[config.mk]
export PLATFORM = asap7
export DESIGN_NAME = fetch_prefetch_queue
export DESIGN_NICKNAME = d
export VERILOG_FILES = /design/src/rtl/fetch_prefetch_queue.sv
export SDC_FILE = /design/constraint.sdc
export NUM_CORES = 1
export LEC_CHECK = 0
export ABC_AREA = 1
export BUFFER_PORTS_ARGS = -buffer_cell BUFx4_ASAP7_75t_R
export CELL_PAD_IN_SITES_DETAIL_PLACEMENT = 1
export CELL_PAD_IN_SITES_GLOBAL_PLACEMENT = 1
export CORE_MARGIN = 2
export CORE_UTILIZATION = 45
export CORNER = BC
export CTS_CLUSTER_DIAMETER = 10
export CTS_CLUSTER_SIZE = 16
export DETAILED_ROUTE_END_ITERATION = 16
export PLACE_DENSITY = 0.89
export SLEW_MARGIN = 25
export SYNTH_ARGS = -nofsm -noshare
export SYNTH_HDL_FRONTEND = slang
export SYNTH_SLANG_ARGS = --single-unit
[constraint.sdc]
# times in ps, capacitances in fF
create_clock -name clk -period 250 [get_ports clk]
set_input_delay 50 -clock clk [delete_from_list [all_inputs] [get_ports clk]]
set_output_delay 50 -clock clk [all_outputs]
set_load 3 [all_outputs]
[src/rtl/fetch_prefetch_queue.sv]
// Instruction-fetch front end: owns the fetch PC, reads imem every cycle, and queues {instr, PC+1}.
// Latency: a word fetched in cycle N is at the head in cycle N+1 if the queue was empty.
// Backpressure: stall_d holds the head; when full and not popping, fetch_pc freezes and memory is re-read.
module fetch_prefetch_queue #(
  parameter int unsigned DEPTH    = 4,
  parameter logic [31:0] RESET_PC = 32'd0
) (
  input  logic                     clk,
  input  logic                     reset,
  input  logic                     redirect,
  input  logic [31:0]              redirect_pc,
  input  logic                     stall_d,
  output logic [31:0]              imem_addr,
  input  logic [31:0]              imem_rd,
  output logic [31:0]              instr_f,
  output logic [31:0]              pc_plus_one_f,
  output logic                     instr_valid,
  output logic [$clog2(DEPTH):0]   occupancy
);

  // Pointer width indexes DEPTH entries; the count needs one extra bit to represent "full".
  localparam int unsigned AW = $clog2(DEPTH);
  localparam int unsigned CW = AW + 1;
  localparam logic [CW-1:0] FULL_CNT = CW'(DEPTH);

  // Architectural state
  logic [31:0]   fetch_pc_q, fetch_pc_d;
  logic [AW-1:0] rd_ptr_q,   rd_ptr_d;
  logic [AW-1:0] wr_ptr_q,   wr_ptr_d;
  logic [CW-1:0] count_q,    count_d;

  // Entry storage; contents are only ever observed through instr_valid, so no reset needed.
  logic [31:0] instr_mem_q [DEPTH];
  logic [31:0] ppo_mem_q   [DEPTH];

  // Per-cycle handshake decisions
  logic        full;
  logic        pop;
  logic        push;
  logic [31:0] fetch_pc_plus_one;

  // The memory is always addressed by the current fetch PC.
  assign imem_addr         = fetch_pc_q;
  assign fetch_pc_plus_one = fetch_pc_q + 32'd1;

  // Head view comes purely from registered state; an empty queue presents a nop.
  assign instr_valid   = (count_q != '0);
  assign occupancy     = count_q;
  assign instr_f       = instr_valid ? instr_mem_q[rd_ptr_q] : 32'h0;
  assign pc_plus_one_f = instr_valid ? ppo_mem_q[rd_ptr_q]   : 32'h0;

  // Decode the push/pop handshake and compute next pointers, count and fetch PC.
  always_comb begin
    full       = (count_q == FULL_CNT);
    // A redirect makes the current head wrong-path, so it is dropped rather than popped.
    pop        = instr_valid & ~stall_d & ~redirect;
    // When full, a same-cycle pop frees the slot the incoming word lands in.
    push       = ~redirect & (~full | pop);

    fetch_pc_d = fetch_pc_q;
    rd_ptr_d   = rd_ptr_q;
    wr_ptr_d   = wr_ptr_q;
    count_d    = count_q;

    if (redirect) begin
      fetch_pc_d = redirect_pc;
      rd_ptr_d   = '0;
      wr_ptr_d   = '0;
      count_d    = '0;
    end else begin
      if (pop) begin
        rd_ptr_d = rd_ptr_q + AW'(1);
      end
      if (push) begin
        wr_ptr_d   = wr_ptr_q + AW'(1);
        fetch_pc_d = fetch_pc_plus_one;
      end
      unique case ({push, pop})
        2'b10:   count_d = count_q + CW'(1);
        2'b01:   count_d = count_q - CW'(1);
        default: count_d = count_q;
      endcase
    end
  end

  // Control state register; reset wins over redirect.
  always_ff @(posedge clk) begin
    if (reset) begin
      fetch_pc_q <= RESET_PC;
      rd_ptr_q   <= '0;
      wr_ptr_q   <= '0;
      count_q    <= '0;
    end else begin
      fetch_pc_q <= fetch_pc_d;
      rd_ptr_q   <= rd_ptr_d;
      wr_ptr_q   <= wr_ptr_d;
      count_q    <= count_d;
    end
  end

  // Capture the fetched word and its PC+1 into the tail slot on push.
  always_ff @(posedge clk) begin
    if (push) begin
      instr_mem_q[wr_ptr_q] <= imem_rd;
      ppo_mem_q[wr_ptr_q]   <= fetch_pc_plus_one;
    end
  end

endmodule

[Word-level counts from Yosys, hierarchy flattened]
Memory sizes are Yosys's and may differ from the RTL's. A register that Yosys moved wholly into a read port is not among the register bits.
Cells that the tools add are included.
Storage, ports and cells
  flip-flop bits (word level): 39
  memories kept: 2
  logic and storage cells: 36
  output and inout bits: 100
  memory bits (writable): 256
  bits of input ports: 68
Memories
  instr_mem_q: words 4, width 32, read ports 1, clocked after memory_dff 1, wr ports 1, RTL line 33  | logic [31:0] instr_mem_q [DEPTH];
  ppo_mem_q: words 4, width 32, read ports 1, clocked after memory_dff 1, wr ports 1, RTL line 34  | logic [31:0] ppo_mem_q [DEPTH];
Cells by class
  bitwise gates (word level): 7
  equality and inequality tests: 3
  $add $sub $neg: 5
  mux-type cells: 11
  reduce and logical (&&, ||, !) cells: 4
Operator list (count)
  $mux W32: 4
  $add A32 B1 Y32 const B: 1
  $mux W2: 4
  $pmux W3 S2: 1
  $add A2 B1 Y2 const B: 2
  $reduce_bool A2 Y1: 2
  $add A3 B1 Y3 const B: 1
  $and A1 B1 Y1: 3
  $eq A3 B3 Y1 const B: 1
  $not A1 Y1: 3
  $reduce_bool A3 Y1: 1
  $sub A3 B1 Y3 const B: 1
  $eq A2 B1 Y1 const B: 1
  $eq A2 B2 Y1 const B: 1
  $mux W1: 2
  $reduce_or A2 Y1: 1
  $or A1 B1 Y1: 1

[Depth between registers and ports, before layout]
Gate-level depths: netlist of run 1.
  depth after elaboration: 7
  gate-level depth with buffers: 9
  depth with buffers taken out: 8

[Least setup slack after synthesis of run 1]
No wires, ideal clock.
  path kind: flip-flop to flip-flop
  start point: register count_q[1] (netlist: occupancy[1])
  end point: memory instr_mem_q[3][17]
  period minus slack after synthesis: 208.3 ps
  library setup time: 15.0 ps
  buffers on the path: 2
  data arrival time: 193.2 ps
  slack: 41.7 ps
  data required time: 235.0 ps
  stages on the path, launching flop included: 10
  cell sequence: DFFHQNx1 -> AND2x2 -> AND3x4 -> NOR2x2 -> NAND2x2 -> INVx2 -> BUFx6f -> BUFx6f -> NOR2x1 -> AO21x2
Between the ends
  cells in the longest elaborated chain, start to end: 7
  elaborated cells on any way between the ends: 9
  classes of those cells: eq/ne: 1; mux: 2; bitwise: 5; reduce/logical: 1
Ends and longest elaborated chain
  start: declaration: RTL line 30  | logic [CW-1:0] count_q, count_d;
  start signal: assignment: RTL line 97  | count_q <= count_d;
  $reduce_bool A3 Y1: RTL line 47  | assign instr_valid = (count_q != '0);
  $and A1 B1 Y1 (2 in a row): RTL line 56  | pop = instr_valid & ~stall_d & ~redirect;
  $or A1 B1 Y1 (*): RTL line 58  | push = ~redirect & (~full | pop);
  $and A1 B1 Y1 (*): RTL line 58
  $mux W1 (*): RTL line 103  | if (push) begin
  $mux W1 (not written as such) (*): RTL line 104  | instr_mem_q[wr_ptr_q] <= imem_rd;
  end: declaration: RTL line 33
Every way passes the cells marked *; elsewhere a longest branch is shown, timed or not.

==> flow_summary.yaml, run 1 <==
timing:
  final.setup_skew_ps: 6.52
  min_period_over_period_pct: 114
  tightestPinTransition_ps: 86.6
  finalCriticalPeriod_ps: 285
  rsz0062_at_grt: "yes"
  clock.fmax_mhz: 3500
  finalWorstSetupSlack_ps: -35.5
  hold_viol: 0
  drv_slew: 0
  max_slew_margin_pct: 73.0
  setup_violations: 65
worst_setup_path:
  path_class: "register to output pin"
  crit_family: "compound AO/OA/AOI/OAI gates"
  crit_buf_inv: 2
  max_stage_delay_ps: 49
  cp_cell_sequence: "BUFx5 > AO21x1 > AO21x1 > AOI21x1 > BUFx4f"
  path_common_cell: "AO21x1"
  cp-end-kind: "output pin"
  startpoint_type: "register"
  path_max_fanout: 30
  r2r_cells: 8
  arrival_ps: 235
  cpMaxStageDelayCell: "DFFHQNx2"
  cp.required_ps: 200
  worstSetupPathDepth: 5
clock_tree:
  cts_made_buffers: 22
  cts_tree: "done"
  cts-root-buf: "BUFx8"
  htree_levels: 1
  clk_latency_ps: 70
  cts_sinks: 297
  clockBufferDepth: 3
  clkTransAtPathRegs_ps: 12
synthesis:
  netlist_top_cells_area: "DFFHQNx1 41%, AO21x1 20%, NOR2x1 11%"
  synth_seq_area_share_pct: 41.3
  synth_compound_area_share_pct: 34.6
  synthAdderAreaFrac_pct: 0
  yosys_warnings: 1
  syn_area_per_cell_um2: 0.131
  syn_area_um2: 209
  synthSimpleGateAreaFrac_pct: 16.8
  ys_ff_latch: 297
  synth_top_cell_by_area: "DFFHQNx1"
  synthesis.nets: 1673
  synthXorXnorAreaFrac_pct: 1.23
  synth_cell_types: 27
  yosys.area.top_type_share_pct: 41.3
  postSynthCellCount: 1605
  synth_comb_area_leader: "compound AO/OA/AOI/OAI gates"
grt:
  grt.total_usage_pct: 9.90
  first_global_vias: 14800
  grt_pass1_wl_um: 8350
  grt_max_degree: 51
  grt_remaining_overflow: 0
floorplanning:
  core-area_um2: 458
  die_h_um: 25.6
  start_util_pct: 45.7
  rows: 79
  die_x_um: 25.6
  fp.dieArea_um2: 654
  ioPinCount: 168
power_and_ir_drop:
  powerDensity_nw_per_um2: 19500
  peakVddDrop_v: 0.0106
  p_comb_share_pct: 19.6
  power.share.switching_pct: 26.5
  pwr-share-clk_pct: 29.9
  p_int_w: 0.00356
  power.leakage_nw: 163
  seqPwrFrac_pct: 50.5
  p_sw_w: 0.00128
cells_and_area:
  layout.nets: 1900
  final_layout_size_suffix_gt1_share_pct: 23.8
  areaGrowthSynthToFinish_pct: 18.7
  nFillCells: 3003
  fin_util_pct: 54.2
  n_antenna_cell: 0
  layout.cells.non_filler: 1992
run:
  drv_cap: 0
placed_design:
  post-dp-hpwl_um: 3640
  dpl.cell_count: 1875
  port_buffers: 167
  dp_slack_ps: 25.3
  place_congestion: 0.546
min_path:
  min_path_cells: 2
  min_path_type: "primary input to register"
routing:
  ant_nets: 0
  drc_errors: 0
  wl_m4_um: 656
  wl_per_cell_um: 2.83
  dr_wl_m3_um: 2800
  drtIter0Drc: 296
  drt-total-wl_um: 5630
  dr.pass1.iters: 6
  wl_m2_um: 2060
  viasPerCell: 7.85
  num_vias: 15600
run_status:
  violations: "negative setup slack"
  status: "complete, but fails checks"
metal layers:
layer / share of wire, % / global-route usage, % / up-vias
M3: 50 / 21.0 / 895
M2: 37 / 22.0 / 8751
M4: 12 / 3.45 / 108
M1: - / - / 5882
M7: 0 / 0 / -
M5: 2.2 / 1.52 / 0
M6: 0 / 0 / 0
worst reg2reg max path, stage delays in order (launching register included):
cell and delay, ps:
DFFHQNx2 43, BUFx3 18, AND2x2 18, AND3x4 21
NOR2x2 19, BUFx6f 31, BUFx6f 33, AO21x1 36
OAI21x1 6
kinds of logic (layout without fill, tap and decap cells):
| group | count (synthesis) | after routing |
|---|---|---|
| simple gates | 380 | 380 |
| xor+xnor | 16 | 16 |
| flops | 297 | 297 |
| compound gates | 732 | 732 |
| buf+inv | 180 | 409 |
synthesized netlist by cell type:
cell	number
AOI211x1	1
NAND2x1	82
AO31x2	4
OR3x1	1
NOR2x2	2
OAI21x1	92
NAND2x2	6
NOR2x1	253
AO21x1	472
OR4x1	1
AO21x2	28
BUFx2	91
BUFx4f	5
INVx2	6
AND3x4	1
AND2x2	12
INVx1	52
AND3x1	4
BUFx6f	8
OA21x2	3
AOI21x1	102
NAND3x1	12
AOI22x1	30
DFFHQNx1	297
NOR3x1	6
XOR2x2	16
BUFx3	18
final cells by class:
cell class / instances / area [µm²] / share of cell area, %
Clock inverter: 1 / 0.102 / 0.0410
Timing Repair Buffer: 323 / 36.8 / 14.8
Timing Repair inverter: 2 / 0.190 / 0.0762
Clock buffer: 25 / 7.09 / 2.85
Tap cell: 158 / 4.61 / 1.85
Multi-Input combinational cell: 1128 / 110 / 44.4
Sequential cell: 297 / 86.7 / 34.9
Inverter: 58 / 2.84 / 1.14
power groups by stage:
stage                     Clock (W)  Sequential [W]  Combinational, W
after floorplan                   0         0.00247          0.000725
after detailed placement          0         0.00249          0.000894
after global routing        0.00151         0.00246          0.000988
final                       0.00145         0.00244          0.000947
after global placement            0         0.00249          0.000880
after CTS                   0.00145         0.00244          0.000933
cell usage in the layout (no fill, tap or decap), types with 4 or more instances in the layout:
cell type,n
AO21x1,472
DFFHQNx1,293
NOR2x1,253
BUFx4,107
AOI21x1,102
OAI21x1,92
NAND2x1,82
BUFx4f,69
BUFx2,58
INVx1,49
BUFx3,39
AOI22x1,30
BUFx6f,30
AO21x2,28
BUFx16f,22
BUFx12f,18
XOR2x2,16
AND2x2,12
NAND3x1,12
INVx2,6
NAND2x2,6
NOR3x1,6
AO31x2,4
DFFHQNx2,4
path summary, 6_finish.rpt:
check                        startpoint                      endpoint  slack (ps)
max                            register                   instr_f[17]         -35
min                         imem_rd[14]  instr_mem_q[0][14]$_DFFE_PP_           3
min reg2reg  ppo_mem_q[3][18]$_DFFE_PP_    ppo_mem_q[3][18]$_DFFE_PP_          35
max reg2reg   occupancy[1]$_SDFFE_PP0P_    ppo_mem_q[3][17]$_DFFE_PP_          11
timing repair:
action,CTS,global route
setup buffers,9,3
setup endpoints to repair,65,65
cloned,18,5
pin swaps,28,16
hold buffers,51,5
gates resized for setup,120,38
hold endpoints to repair,80,6
through the flow:
stage | area [µm²] | hold WS [ps] | total power [W] | setup TNS, ps
2_1_floorplan | 209 | 33.4 | 0.00320 | 0
3_3_place_gp | 229 | 34.1 | 0.00337 | 0
3_5_place_dp | 229 | 34.5 | 0.00339 | 0
4_1_cts | 246 | 0.0522 | 0.00483 | -1935
5_1_grt | 249 | -0.279 | 0.00495 | -2441
6_report | 249 | 2.64 | 0.00484 | -1920
state kept, by name, indices dropped and copies added, names as in the netlist, named ones only:
name / count
imem_addr: 32
instr_mem_q: 128
occupancy: 3
ppo_mem_q: 128
rd_ptr_q: 2
wr_ptr_q: 2
No activity file was read; power rests on OpenSTA's default activity.
==> run 2, diff against run 1 <==
- clock period: 250 -> 271 ps (I/O delays scaled with it)
==> run 2 against run 1 <==
  * The flow still finishes with violations (negative setup slack)
  * Setup slack improved by 15 ps
  * Sequential cell count unchanged
  * Non-clock buffer count fell by 38
  * Design area decreased by 1.4%
  * Count of clock-buffer cells in the layout decreased by 1
  * Die area stayed put
  * Clock power down 8%
  * Sequential power down 8%
  * Global-route usage fell by 0.64 points
  * Clock skew grew 3.7 ps
  * Cell count decreased by 2.0%
  * Register-to-register slack gained 5 ps
  * Highest routed layer unchanged
==> flow_summary.yaml, run 2 (synthesized netlist as in run 1, its figures left out) <==
routing:
  drtIter0Drc: 306
  viasPerCell: 7.92
  drt-total-wl_um: 5560
  ant_nets: 0
  wl_per_cell_um: 2.85
  drc_errors: 0
  dr.pass1.iters: 4
  num_vias: 15500
worst_setup_path:
  cp-end-kind: "output pin"
  path_max_fanout: 7
  startpoint_type: "register"
  arrival_ps: 237
  path_class: "register to output pin"
  cp.required_ps: 217
power_and_ir_drop:
  powerDensity_nw_per_um2: 18100
  peakVddDrop_v: 0.00975
  power.leakage_nw: 160
  power.total_w: 0.00444
floorplanning:
  rows: 79
  die_h_um: 25.6
  fp.dieArea_um2: 654
  ioPinCount: 168
  core-area_um2: 458
  die_x_um: 25.6
  start_util_pct: 45.7
cells_and_area:
  layout.nets: 1861
  n_antenna_cell: 0
  nFillCells: 3013
  layout.cells.non_filler: 1953
  layout_common_cells: "472 x AO21x1, 293 x DFFHQNx1, 253 x NOR2x1, 105 x BUFx4, 102 x AOI21x1"
  stdcell_area_um2: 245
  layout_commonest_cell: "AO21x1"
  areaGrowthSynthToFinish_pct: 17.0
  final_layout_size_suffix_gt1_share_pct: 22.1
clock_tree:
  clk_latency_ps: 73
  clkTransAtPathRegs_ps: 13
  cts_tree: "done"
  clockBufferDepth: 3
  cts_sinks: 297
  htree_levels: 1
  cts_made_buffers: 22
  cts-root-buf: "BUFx8"
timing:
  min_period_over_period_pct: 108
  clock.fmax_mhz: 3430
  hold_viol: 0
  final.setup_skew_ps: 10.2
  rsz0062_at_grt: "yes"
  setup_violations: 64
  finalCriticalPeriod_ps: 291
  max_slew_margin_pct: 67.7
  drv_slew: 0
  finalWorstSetupSlack_ps: -20.5
  tightestPinTransition_ps: 103
  timing.hold.ws_ps: 3.22
run_status:
  violations: "negative setup slack"
  status: "complete, but fails checks"
placed_design:
  dpl-instance-area_um2: 227
  port_buffers: 167
  dpl.cell_count: 1863
  place_congestion: 0.552
  post-dp-hpwl_um: 3540
grt:
  first_global_vias: 14500
  grt_max_degree: 65
  grt_pass1_wl_um: 7890
  grt.total_usage_pct: 9.26
  grt_remaining_overflow: 0
run:
  drv_cap: 0
min_path:
  min_path_type: "primary input to register"
==> run 2: cell types whose count changed in the layout (fill, tap and decap cells not counted), moves of 2 or more <==
cell and change:
BUFx12f -2, BUFx2 -28, BUFx3 +2, BUFx10 +5, BUFx4 -2, BUFx4f -4
BUFx6f -9
==> run 2: worst paths after layout <==
path	from	end	slack (ps)	depth (start not counted)
hold / removal	imem_rd[23]	instr_mem_q[0][23]$_DFFE_PP_	3	2
setup reg to reg	occupancy[1]$_SDFFE_PP0P_	ppo_mem_q[3][26]$_DFFE_PP_	16	8
setup / recovery	register	instr_f[16]	-20	7
hold reg to reg	ppo_mem_q[0][18]$_DFFE_PP_	ppo_mem_q[0][18]$_DFFE_PP_	35	1
==> run 2: worst max-delay path: stages, from the launching register on <==
cell and delay (ps):
DFFHQNx2 45, BUFx6f 19, BUFx12f 17, BUFx16f 16, AO21x1 17, AO21x1 17
AOI21x1 12, BUFx4f 16
==> run 2: per-layer routing <==
layer / vias to the layer above / GRT usage (%) / wire [µm]
M1: 5804 / - / -
M2: 8601 / 20.5 / 2020
M3: 949 / 19.8 / 2790
M4: 117 / 3.12 / 636
M5: 0 / 1.44 / 116
M6: 0 / 0 / 0
M7: - / 0 / 0
==> run 2: cell type report <==
cell class                 instances  area, µm²  area share (%)
multi-input combinational       1128        110            45.0
sequential                       297       86.7            35.4
timing repair buffer             285       33.2            13.6
clock buffer                      24       6.93            2.83
tap                              158       4.61            1.88
inverter                          58       2.73            1.11
clock inverter                     2      0.452           0.184
timing repair inverter             1     0.0875          0.0357
==> run 2: what timing repair did <==
action | CTS | global route
gates resized for setup | 57 | 79
setup buffers | 7 | 8
setup endpoints to repair | 65 | 64
pin swaps | 25 | 37
hold endpoints to repair | 18 | 20
hold buffers | 18 | 11
cloned | 2 | 18
==> run 2: power by group <==
group	internal, W	total (W)	switching, W	leakage (nW)
Sequential	0.00207	0.00225	0.000185	44.2
Combinational	0.000458	0.000852	0.000393	109
Clock	0.000732	0.00134	0.000608	7.18
==> run 2: stage by stage <==
| stage | util, % | worst slack (ps) | setup TNS (ps) |
|---|---|---|---|
| floorplan | - | 62.7 | 0 |
| global placement | 49.6 | 34.2 | 0 |
| detailed placement | 49.6 | 32.2 | 0 |
| CTS | 52.0 | -23.6 | -1228 |
| global route | 53.5 | -26.9 | -1433 |
| finish | 53.5 | -20.5 | -999 |
==> run 3, diff against run 2 <==
- ABC_CLOCK_PERIOD_IN_PS: not set -> 271
- HOLD_SLACK_MARGIN: not set -> 15.0
==> run 3 against run 2 <==
  * The run still ends with negative setup slack unresolved
  * Clock skew is 1.0 ps lower
  * Register-to-register slack worse by 6 ps
  * Sequential cell count unchanged
  * Via count grew 3.0%
==> flow_summary.yaml, run 3 (synthesized netlist as in run 1, its figures left out) <==
timing:
  max_slew_margin_pct: 66.8
  setup_violations: 64
  hold_viol: 0
  finalWorstSetupSlack_ps: -20.6
  drv_slew: 0
  rsz0062_at_grt: "yes"
  min_period_over_period_pct: 108
  tightestPinTransition_ps: 106
  timing.hold.ws_ps: 17.5
  tns_ps: -1005
  finalCriticalPeriod_ps: 292
  clock.fmax_mhz: 3430
  final.setup_skew_ps: 9.19
routing:
  drt-total-wl_um: 5780
  drtIter0Drc: 350
  dr.pass1.iters: 4
  num_vias: 15900
  wl_per_cell_um: 2.83
  viasPerCell: 7.79
  ant_nets: 0
  drc_errors: 0
power_and_ir_drop:
  power.total_w: 0.00448
  powerDensity_nw_per_um2: 17900
  peakVddDrop_v: 0.00992
  power.leakage_nw: 160
worst_setup_path:
  worstReg2RegStart: "occupancy[0]$_SDFFE_PP0P_"
  path_class: "register to output pin"
  r2r_cells: 8
  cp-end-kind: "output pin"
  crit_family: "buffers and inverters"
  cpMaxStageDelayCell: "DFFHQNx2"
  crit_buf_inv: 4
  path_max_fanout: 14
  rrSetupSlack_ps: 11
  cp_cell_sequence: "BUFx6f > BUFx6f > BUFx6f > AO21x1 > AO21x1 > AOI21x1 > BUFx4f"
  arrival_ps: 237
  path_common_cell: "BUFx6f"
  max_stage_delay_ps: 45
  startpoint_type: "register"
  cp.required_ps: 217
  r2r_end: "ppo_mem_q[2][24]$_DFFE_PP_"
floorplanning:
  fp.dieArea_um2: 654
  core-area_um2: 458
  die_x_um: 25.6
  ioPinCount: 168
  die_h_um: 25.6
  start_util_pct: 45.7
  rows: 79
cells_and_area:
  layout_commonest_cell: "AO21x1"
  areaGrowthSynthToFinish_pct: 19.5
  stdcell_area_um2: 250
  final_layout_size_suffix_gt1_share_pct: 25.9
  layout.nets: 1953
  n_antenna_cell: 0
  nFillCells: 3036
  layout_common_cells: "472 x AO21x1, 293 x DFFHQNx1, 253 x NOR2x1, 128 x BUFx2, 107 x BUFx4"
  regArea_um2: 86.7
  multiInputGateArea_um2: 110
placed_design:
  place_congestion: 0.552
  dp_slack_ps: 32.2
  port_buffers: 167
  dpl-instance-area_um2: 227
  post-dp-hpwl_um: 3540
min_path:
  min_path_cells: 4
  min_to: "imem_addr[15]$_SDFFE_PP0P_"
  min_path_type: "primary input to register"
  holdCritStartpoint: "redirect_pc[15]"
grt:
  grt.total_usage_pct: 9.84
  first_global_vias: 15100
  grt_remaining_overflow: 0
  grt_pass1_wl_um: 8350
  grt_max_degree: 65
clock_tree:
  htree_levels: 1
  cts_tree: "done"
  clockBufferDepth: 3
  cts-root-buf: "BUFx8"
  cts_sinks: 297
  clkTransAtPathRegs_ps: 12
  cts_made_buffers: 22
  clk_latency_ps: 73
run:
  drv_cap: 0
run_status:
  violations: "negative setup slack"
  status: "complete, but fails checks"
[run 3: what timing repair did]
action	4_1_cts	5_1_grt
pin swaps	25	33
hold endpoints to repair	160	14
resized for setup	57	61
setup buffers	7	7
setup endpoints to repair	65	65
hold buffers	120	7
gates cloned	2	13
[run 3: metrics by stage]
step	instances	utilization (%)
floorplan	1605	-
global placement	1863	49.6
detailed placement	1863	49.6
CTS	2018	53.6
global route	2045	54.6
finish	2045	54.6
[run 3: metal layers]
layer  vias up  track usage [%]  wire (µm)
M7           -                0          0
M6           0                0          0
M5           4             1.58        125
M4         110             3.14        608
M3         904             21.7       2990
M2        8923             21.0       2060
M1        5988                -          -
[run 3: cell type report]
cell class	instances	share of cell area [%]
Sequential cell	297	34.6
Tap cell	158	1.84
Clock buffer	24	2.77
Multi-Input combinational cell	1128	44.1
Clock inverter	2	0.181
Timing Repair inverter	1	0.0291
Timing Repair Buffer	377	15.4
Inverter	58	1.09
[run 3: where the power goes]
group / total, W / switching, W / internal (W)
Clock: 0.00134 / 0.000611 / 0.000732
Combinational: 0.000885 / 0.000404 / 0.000481
Sequential: 0.00225 / 0.000186 / 0.00207
[run 3: worst max-delay path by stage]
stage | from | to | slack, ps | cells after the start
2_1_floorplan | occupancy[1]$_SDFFE_PP0P_ | instr_mem_q[3][17]$_DFFE_PP_ | 63 | 9
4_1_cts | register | pc_plus_one_f[14] | -24 | 5
6_report | register | instr_f[9] | -21 | 7
5_1_grt | register | pc_plus_one_f[22] | -28 | 6
3_3_place_gp | stall_d | occupancy[0]$_SDFFE_PP0P_ | 34 | 7
3_5_place_dp | stall_d | occupancy[0]$_SDFFE_PP0P_ | 32 | 7
[run 3: tightest hold or removal path, delay by kind of cell]
kind / cells / cell delay, ps
buf+inv: 2 / 28
compound gates: 2 / 16
